==> config.mk <==
export PLATFORM = asap7
export DESIGN_NAME = bicubic_pad_sequencer
export DESIGN_NICKNAME = d
export VERILOG_FILES = /design/src/rtl/bicubic_pad_sequencer.sv
export SDC_FILE = /design/constraint.sdc
export NUM_CORES = 1
export LEC_CHECK = 0
export BUFFER_PORTS_ARGS = -buffer_cell BUFx2_ASAP7_75t_R
export CELL_PAD_IN_SITES_DETAIL_PLACEMENT = 1
export CELL_PAD_IN_SITES_GLOBAL_PLACEMENT = 1
export CORE_MARGIN = 2.5
export CORE_UTILIZATION = 41
export CORNER = TC
export CTS_BUF_LIST = BUFx8_ASAP7_75t_R
export DETAILED_ROUTE_END_ITERATION = 7
export GPL_ROUTABILITY_DRIVEN = 0
export PLACE_DENSITY = 0.8
export SYNTH_ARGS = -nofsm -noshare
export SYNTH_HDL_FRONTEND = slang
export SYNTH_SLANG_ARGS = --single-unit
==> constraint.sdc <==
# times in ps, capacitances in fF
create_clock -name clk -period 300 [get_ports clk]
set_input_delay 15 -clock clk [delete_from_list [all_inputs] [get_ports clk]]
set_output_delay 15 -clock clk [all_outputs]
set_load 1 [all_outputs]
==> src/rtl/bicubic_pad_sequencer.sv <==
// bicubic_pad_sequencer
//   Wraps an unpadded WIDTH x HEIGHT RGB raster in the zero border that the
//   bicubic 4x4 window needs. The border is one row on top, one column on the
//   left, two columns on the right and two rows at the bottom. The output is a
//   (WIDTH+3) x (HEIGHT+3) stream with sof/eol/eof markers.
// Ports
//   clk, rst        clock, async active-high reset
//   en              frame start request, sampled only in IDLE
//   s_data/s_valid/s_ready   source pixel stream
//   m_data/m_valid/m_ready   padded pixel stream (single register stage)
//   m_sof/m_eol/m_eof        boundary flags registered alongside m_data
//   busy            frame in progress or output beat still pending
//   frame_done      one-cycle pulse after the eof beat handshakes
module bicubic_pad_sequencer #(
  parameter int WIDTH  = 960,
  parameter int HEIGHT = 540,
  parameter int DW     = 24
) (
  input  logic          clk,
  input  logic          rst,
  input  logic          en,
  input  logic [DW-1:0] s_data,
  input  logic          s_valid,
  output logic          s_ready,
  output logic [DW-1:0] m_data,
  output logic          m_valid,
  input  logic          m_ready,
  output logic          m_sof,
  output logic          m_eol,
  output logic          m_eof,
  output logic          busy,
  output logic          frame_done
);

  localparam int CW = $clog2(WIDTH + 3);
  localparam int RW = $clog2(HEIGHT + 3);

  localparam logic [CW-1:0] COL_PIX_LAST = CW'(WIDTH);
  localparam logic [CW-1:0] COL_LAST     = CW'(WIDTH + 2);
  localparam logic [RW-1:0] ROW_SRC_LAST = RW'(HEIGHT);
  localparam logic [RW-1:0] ROW_LAST     = RW'(HEIGHT + 2);

  typedef enum logic [2:0] {IDLE, TOP, LEFT, PIX, RIGHT, BOTTOM} state_t;

  state_t        state, state_nxt;
  logic [CW-1:0] col;
  logic [RW-1:0] row;
  logic          out_free, beat_avail, load, col_wrap;

  // Next-state and handshake decode
  always_comb begin
    out_free   = ~m_valid | m_ready;
    beat_avail = (state == PIX) ? s_valid : (state != IDLE);
    load       = out_free & beat_avail;
    s_ready    = (state == PIX) & out_free;
    col_wrap   = (col == COL_LAST);
    state_nxt  = state;
    unique case (state)
      IDLE:   if (en) state_nxt = TOP;
      TOP:    if (load && col_wrap) state_nxt = LEFT;
      LEFT:   if (load) state_nxt = PIX;
      PIX:    if (load && col == COL_PIX_LAST) state_nxt = RIGHT;
      RIGHT:  if (load && col_wrap)
                state_nxt = (row == ROW_SRC_LAST) ? BOTTOM : LEFT;
      BOTTOM: if (load && col_wrap && row == ROW_LAST) state_nxt = IDLE;
      default: state_nxt = IDLE;
    endcase
  end

  always_ff @(posedge clk or posedge rst) begin
    if (rst) state <= IDLE;
    else     state <= state_nxt;
  end

  // Padded position of the next beat to load
  always_ff @(posedge clk or posedge rst) begin
    if (rst) begin
      col <= '0;
      row <= '0;
    end else if (state == IDLE) begin
      if (en) begin
        col <= '0;
        row <= '0;
      end
    end else if (load) begin
      if (col_wrap) begin
        col <= '0;
        // Wrapping row after the last padded row keeps it in range for any HEIGHT
        row <= (row == ROW_LAST) ? '0 : row + RW'(1);
      end else begin
        col <= col + CW'(1);
      end
    end
  end

  // Output register: data and flags move together and hold under backpressure
  always_ff @(posedge clk or posedge rst) begin
    if (rst) begin
      m_valid    <= 1'b0;
      m_data     <= '0;
      m_sof      <= 1'b0;
      m_eol      <= 1'b0;
      m_eof      <= 1'b0;
      frame_done <= 1'b0;
    end else begin
      frame_done <= m_valid & m_ready & m_eof;
      if (load) begin
        m_valid <= 1'b1;
        m_data  <= (state == PIX) ? s_data : '0;
        m_sof   <= (row == '0) && (col == '0);
        m_eol   <= col_wrap;
        m_eof   <= col_wrap && (row == ROW_LAST);
      end else if (m_ready) begin
        m_valid <= 1'b0;
      end
    end
  end

  assign busy = (state != IDLE) | m_valid;

endmodule

### Yosys cells after proc, flatten, opt, wreduce, memory -nomap -nowiden

Cells that the tools add are included.
W data, S select, Z words.

* register bits after elaboration: 52
* latch bits: 0
* memory bits (writable): 0
* bits in read-only memories: 0
* input bits: 29
* output and inout bits: 31
* logic and storage cells: 68
* memories: 0

* add/subtract/negate cells: 2
* $mul: 0
* divide/modulo/power cells: 0
* $lt $le $gt $ge: 0
* equality and inequality tests: 15
* shifts and indexed selects: 0
* mux-type cells: 20
* bitwise gates (word level): 7
* reduce and logical (&&, ||, !) cells: 15

Operators with widths (count)
* $mux W10: 8
* $eq A10 B10 Y1 const B: 4
* $mux W24: 1
* $mux W3: 7
* $add A10 B1 Y10 const B: 2
* $logic_not A10 Y1: 2
* $pmux W3 S6: 1
* $ne A2 B2 Y1 const B: 5
* $eq A3 B2 Y1 const B: 2
* $eq A3 B3 Y1 const B: 2
* $reduce_and A6 Y1: 1
* $reduce_bool A2 Y1: 3
* $logic_and A1 B1 Y1: 5
* $and A1 B1 Y1: 4
* $eq A3 B1 Y1 const B: 1
* $logic_not A3 Y1: 1
* $mux W1: 3
* $reduce_and A3 Y1: 1
* $reduce_bool A3 Y1: 1
* $ne A2 B1 Y1 const B: 1
* $or A1 B1 Y1: 2
* $reduce_and A2 Y1: 1
* $not A1 Y1: 1

### Depth between registers and ports, before layout

Gate-level depths: netlist of run 1.

* word-level depth: 7
* mapped depth: 8
* gate-level depth less buffers: 5

### Least setup slack after synthesis of run 1

OpenSTA, ideal clock, no wires.

* kind: flip-flop to flip-flop
* start: register col[7]
* end: register row[1]
* arrival time: 282.4 ps
* path slack: -10.7 ps
* stages on the path, launching flop included: 7
* period minus slack after synthesis: 310.7 ps
* cells stage by stage: DFFASRHQNx1 OR3x1 OR5x1 BUFx6f OA31x2 OR4x1 OAI21x1

* longest elaborated chain between the ends: 3

Ends and longest elaborated chain
* start: declaration: line 46 `logic [CW-1:0] col;`
* start signal: assignment: line 91 `col <= col + CW'(1);`
* $eq A10 B10 Y1: line 56 `col_wrap = (col == COL_LAST);`
* $reduce_bool A2 Y1 (no line)
* $reduce_and A3 Y1 (no line)
* end signal: assignment: line 89 `row <= (row == ROW_LAST) ? '0 : row + RW'(1);`
* end: declaration: line 47 `logic [RW-1:0] row;`

Every way passes these cells.
A chain may end at the register's enable or synchronous reset.

### Final worst setup path of run 1

* start: register col[8]
* end: register row[8]

Same word-level chain as after synthesis.

==> results of run 1 <==
## metal layers
layer,GRT usage,up-vias,routed length (um)
M1,-,1275,-
M2,0.120,1935,419
M3,0.119,177,546
M6,0,0,0
M5,0.0149,0,40
M7,0,-,0
M4,0.0129,38,67
## timing repair
action | CTS | global route
pin swaps | 1 | 2
setup endpoints to repair | 3 | 2
setup buffers | 1 | 3
cloned | 0 | 0
resized for setup | 2 | 0
hold endpoints to repair | 26 | 0
hold buffers | 25 | 0
## where the power goes
group,switching [W],leakage [nW],internal [W]
registers,0.0000412,7.91,0.000221
logic,0.000237,32.1,0.000187
clock network,0.0000682,1.35,0.0000599
## critical path, delay by kind of cell, from the launching register on
kind | cells | cell delay (ps)
DFF | 1 | 63
and+or+nand+nor | 5 | 187
buffers and inverters | 1 | 26
## synth_stat cells, types with 7 or more instances
cell | instances | share of area
BUFx2 | 12 | 0.021
AOI21x1 | 9 | 0.025
INVx1 | 47 | 0.050
OR4x1 | 9 | 0.022
OAI21x1 | 13 | 0.037
OA21x2 | 8 | 0.020
NAND2x1 | 14 | 0.029
OR2x2 | 10 | 0.021
AO21x1 | 31 | 0.065
OR3x1 | 12 | 0.025
AND3x1 | 31 | 0.065
DFFASRHQNx1 | 52 | 0.47
NOR2x1 | 7 | 0.015
## cell families after synthesis
logic type / Yosys count / share of synthesized area
AND/OR/NAND/NOR: 99 / 0.222
buffers and inverters: 64 / 0.0881
AO/OA/AOI/OAI: 79 / 0.214
flip-flops: 52 / 0.475
other: 1 / 0.00105
## per-stage QoR
stage,worst slack [ps],area (sq um),instances,TNS [ps],total power [W]
detailed placement,1.26,51.3,490,0,0.000678
CTS,0.0435,54.3,523,0,0.000813
finish,6.98,54.5,526,0,0.000814
global route,0.446,54.5,526,0,0.000845
global placement,7.32,51.3,490,0,0.000671
floorplan,-8.74,43.8,346,-20.9,0.000581
## layout make-up
cell class	instances	area, sq um
inverters	47	2.08
tie cells	52	2.27
flip-flops and latches	52	19.7
multi-input cells	178	18.1
clock inverters	2	0.146
well taps	72	2.10
repair buffers	118	9.21
fillers	731	42.6
clock buffers	5	0.875
## state kept, by name, summed over array words and instances (netlist names)
signal      cells
m_data         24
m_eof           1
m_eol           1
m_sof           1
m_valid         1
row            10
col            10
state           3
frame_done      1
## how the worst min path moves through the flow
stage | startpoint | end | slack [ps]
2_1_floorplan | m_ready | frame_done | 18
3_3_place_gp | m_ready | frame_done | 42
3_5_place_dp | m_ready | frame_done | 42
4_1_cts | m_ready | frame_done | 3
5_1_grt | m_ready | frame_done | 2
6_report | m_ready | frame_done | 4
==> metrics.yaml, run 1 <==
power:
  leakage_nw: 41.4
  p_per_area_nw_per_um2: 14900
  peakVddDrop_v: 0.00384
cells_and_area:
  syn2layout_area_growth_pct: 31.3
  layout-drive-gt1-share: 0.352
  antennaDiodeCount: 0
  fin_nets: 483
  mostFrequentLayoutCells: "BUFx2, DFFASRHQNx1, TIEHIx1, INVx1, BUFx3"
  postLayoutCoreUtil: 0.562
  mostFrequentLayoutCell: "BUFx2"
place:
  io_buffers: 59
  dp_hpwl_um: 797
sta:
  tightest_slew_ps: 238
  grt_setup_unrepaired: "no"
  min_period_over_period: 0.977
  hold_violations: 0
  final-setup-viol-count: 0
  finalCriticalPeriod_ps: 293
  skew_ps: 3.86
  clock.fmax_ghz: 3.41
  relSlewSlack: 0.256
  hold_ws_ps: 3.85
  report.final.slew_viol_count: 0
floorplan:
  fp.dieH_um: 15.1
  io_pins: 60
  die-area_sq_um: 227
  die_x_um: 15.1
  coreArea_sq_um: 97.1
  num_rows: 36
  start_util: 0.428
drt:
  route.detailed.drc: 0
  drt-pass1-iter-count: 2
  final_antenna_net_count: 0
  via_per_inst: 6.51
  routedWlPerCell_um: 2.04
  drt_wl_total_um: 1070
  vias: 3425
  drt_iter0_drc: 110
worst_hold_path:
  hold_class: "input port to flop"
  holdPathStages: 3
clock_tree:
  cts_tree: "built"
  clock_path_buffers: 2
  clock_latency_ps: 50
  cts_sinks: 52
  root_buffer: "BUFx8"
  cts_buffers: 5
  clk_pin_slew_ps: 19
  cts_max_level: 2
synthesis:
  synthesis.instances: 295
  synth_seq_cells: 52
  synth_ff_type: "DFFASRHQNx1"
  syn_area_per_cell_sq_um: 0.141
  yosys_warnings: 1
  synthArstFlopShare: 1.00
  synthDistinctLibCells: 33
  yosysSeqAreaShare: 0.475
  synth_area_sq_um: 41.5
grt:
  overflow: 0
  grt_pass1_vias: 3260
  grt_pass1_wl_um: 1660
  grt.total_usage: 0.0554
  grt_max_degree: 53
worst_setup_path:
  r2r_slack_ps: 7
  reg2regPathDepth: 6
  cp.required_ps: 334
  max_stage_delay_ps: 63
  criticalPathCategory: "flop to flop"
  slowest_stage: "DFFASRHQNx1"
  path_common_cell: "OR3x1"
  startpoint: "col[8]"
  crit_chain: "OR3x1 -> OR5x1 -> BUFx3 -> OR3x1 -> OR4x1 -> NAND2x1"
  end_kind: "flop"
  r2r-start: "col[8]"
  endpoint: "row[8]"
  crit_fanout: 4
  r2r-end: "row[8]"
  cp.arrival_ps: 327
  start_kind: "flop"
run:
  cap_viol_max_count: 0
outcome:
  status: "complete, no violations"
(Power assumes the default switching activity.)
==> run 2: changes to the inputs <==
CORE_UTILIZATION = 46   (was 41)
PLACE_DENSITY = 0.84   (was 0.8)
clock period = 330 ps   (was 300 ps; I/O delays follow)
==> run 2 against run 1 <==
  * Count of clock-buffer cells in the layout grew 1
  * Clock power hardly changed
  * Largest cell class unchanged
  * Worst hold slack improved by 0.63 ps
  * Global-route usage grew 0.54 points
  * Worst setup slack better by 12 ps
  * First-iteration DRC count fell by 4.5%
==> metrics.yaml, run 2 (synthesis results as in run 1) <==
worst_setup_path:
  criticalPathCategory: "flop to output pin"  # was flop to flop
  cp_num_buf_inv: 4  # was 1
  max_stage_delay_ps: 65  # was 63 ps
  crit_chain: "BUFx3 -> INVx1 -> AND3x1 -> BUFx4f -> AND2x2 -> BUFx2"  # was OR3x1 -> OR5x1 -> BUFx3 -> OR3x1 -> OR4x1 -> NAND2x1
  end_kind: "output pin"  # was flop
  crit_fanout: 25  # was 4
  cp.arrival_ps: 295  # was 327 ps
  start_kind: "flop"  # unchanged
  cp.required_ps: 314  # was 334 ps
  slowest_stage: "DFFASRHQNx1"  # unchanged
  cp_top_family: "buffers and inverters"  # was simple AND/OR/NAND/NOR gates
sta:
  clock.fmax_ghz: 3.22
  skew_ps: 4.52  # was 3.86 ps
  min_period_over_period: 0.942
  finalCriticalPeriod_ps: 311
  final-setup-viol-count: 0  # unchanged
  finalSetupTns_ps: 0  # unchanged
  hold_violations: 0  # unchanged
  report.final.slew_viol_count: 0  # unchanged
  tightest_slew_ps: 237  # was 238 ps
  relSlewSlack: 0.260  # was 0.256
  grt_setup_unrepaired: "no"  # unchanged
cells_and_area:
  layout-drive-gt1-share: 0.330  # was 0.352
  seq_area_sq_um: 19.7  # unchanged
  syn2layout_area_growth_pct: 28.5  # was 31.3%
  fin_nets: 470  # was 483
  top_register: "m_data"  # unchanged
  postLayoutCoreUtil: 0.615  # was 0.562
  fillers: 689  # was 731
  antennaDiodeCount: 0  # unchanged
  largest_reg_flops: 24  # unchanged
  reg_top3: "m_data: 24 flops, col: 10 flops, row: 10 flops"  # unchanged
  mostFrequentLayoutCell: "BUFx2"  # unchanged
  multi_input_area_sq_um: 18.1  # about the same
  mostFrequentLayoutCells: "BUFx2, DFFASRHQNx1, TIEHIx1, INVx1"  # was BUFx2, DFFASRHQNx1, TIEHIx1, INVx1, BUFx3
drt:
  route.detailed.drc: 0  # unchanged
  top_layer: "M5"  # unchanged
  vias: 3308  # was 3425
  m2_length_um: 398  # was 419 um
  drt_iter0_drc: 105  # was 110
  routed-wl-m4_um: 62  # was 67 um
  drt_wl_total_um: 1060  # was 1070 um
  via_per_inst: 6.49  # was 6.51
  routedWlPerCell_um: 2.07  # was 2.04 um
  wl_m3_um: 551  # was 546 um
  drt-pass1-iter-count: 4  # was 2
  final_antenna_net_count: 0  # unchanged
floorplan:
  io_pins: 60  # unchanged
  die_x_um: 14.5  # was 15.1 um
  start_util: 0.479  # was 0.428
  die-area_sq_um: 210  # was 227 sq um
  fp.dieH_um: 14.5  # was 15.1 um
  num_rows: 34  # was 36
  coreArea_sq_um: 86.8  # was 97.1 sq um
worst_hold_path:
  hold_class: "input port to flop"  # unchanged
clock_tree:
  clock_path_buffers: 2  # unchanged
  cts_tree: "built"  # unchanged
  cts_sinks: 52  # unchanged
  root_buffer: "BUFx8"  # unchanged
  clk_pin_slew_ps: 21  # was 19 ps
  cts_buffers: 5  # unchanged
  cts_max_level: 2  # unchanged
  clock_latency_ps: 51  # was 50 ps
outcome:
  status: "complete, no violations"  # unchanged
place:
  io_buffers: 59  # unchanged
  dp_hpwl_um: 781  # was 797 um
power:
  peakVddDrop_v: 0.00400  # was 0.00384 V
  leakage_nw: 38.9  # was 41.4 nW
  p_per_area_nw_per_um2: 13800  # was 14900 nW/um^2
grt:
  grt_pass1_vias: 3142  # was 3260
  grt.total_usage: 0.0607  # was 0.0554
  grt_max_degree: 53  # unchanged
  grt_pass1_wl_um: 1670  # was 1660 um
  overflow: 0  # unchanged
run:
  cap_viol_max_count: 0  # unchanged
-- run 2: cell types whose count changed in the layout (fill, tap and decap cells not counted), sizes merged --
cell / change
BUF: -12
-- run 2: area by class of cell --
cell class              count  area share
tie cells                  52      0.0426
clock inverters             2     0.00328
inverters                  47      0.0388
multi-input cells         178       0.339
well taps                  68      0.0372
clock buffers               6      0.0197
flip-flops and latches     52       0.369
repair buffers            105       0.150
-- run 2: what timing repair did --
action	CTS	global route
endpoints found under the setup margin	1	1
endpoints found under the hold margin	25	0
setup buffers	1	1
resized for setup	0	1
hold buffers	25	0
-- run 2: where the power goes --
| part | internal (W) | switching (W) | leakage [nW] |
|---|---|---|---|
| combinational | 0.000156 | 0.000204 | 29.4 |
| clock | 0.0000652 | 0.0000637 | 1.64 |
| sequential | 0.000200 | 0.0000458 | 7.91 |
-- run 2: path summary, 6_finish.rpt --
kind / slack, ps / endpoint / depth (start not counted) / from
setup / recovery: 19 / s_ready / 6 / state[0]
hold / removal: 4 / frame_done / 3 / m_ready
min in group asynchronous: 12 / m_data[7] / 2 / rst
hold reg to reg: 59 / m_eof / 1 / m_eof
setup reg to reg: 19 / row[6] / 6 / col[8]
max in group asynchronous: 264 / row[1] / 2 / rst
-- run 2: worst min-delay path: stages --
cell and delay, ps:
BUFx2 15, BUFx2 21, AND3x1 18
-- run 2: per-stage QoR --
step / area, sq um / std cells / hold slack [ps] / power, W / worst slack, ps
after global placement: 50.1 / 475 / 43.9 / 0.000594 / 27.6
final: 53.4 / 510 / 4.48 / 0.000735 / 19.0
after floorplan: 43.8 / 346 / 19.5 / 0.000528 / 19.3
after global routing: 53.4 / 510 / 3.53 / 0.000766 / 9.93
after CTS: 53.2 / 509 / 4.47 / 0.000736 / 2.96
after detailed placement: 50.1 / 475 / 44.2 / 0.000599 / 22.4
-- run 2: per-layer routing --
metal | vias up | global-route usage
M5 | 0 | 0.0187
M2 | 1851 | 0.131
M3 | 165 | 0.128
M7 | - | 0
M6 | 0 | 0
M4 | 42 | 0.0144
M1 | 1250 | -
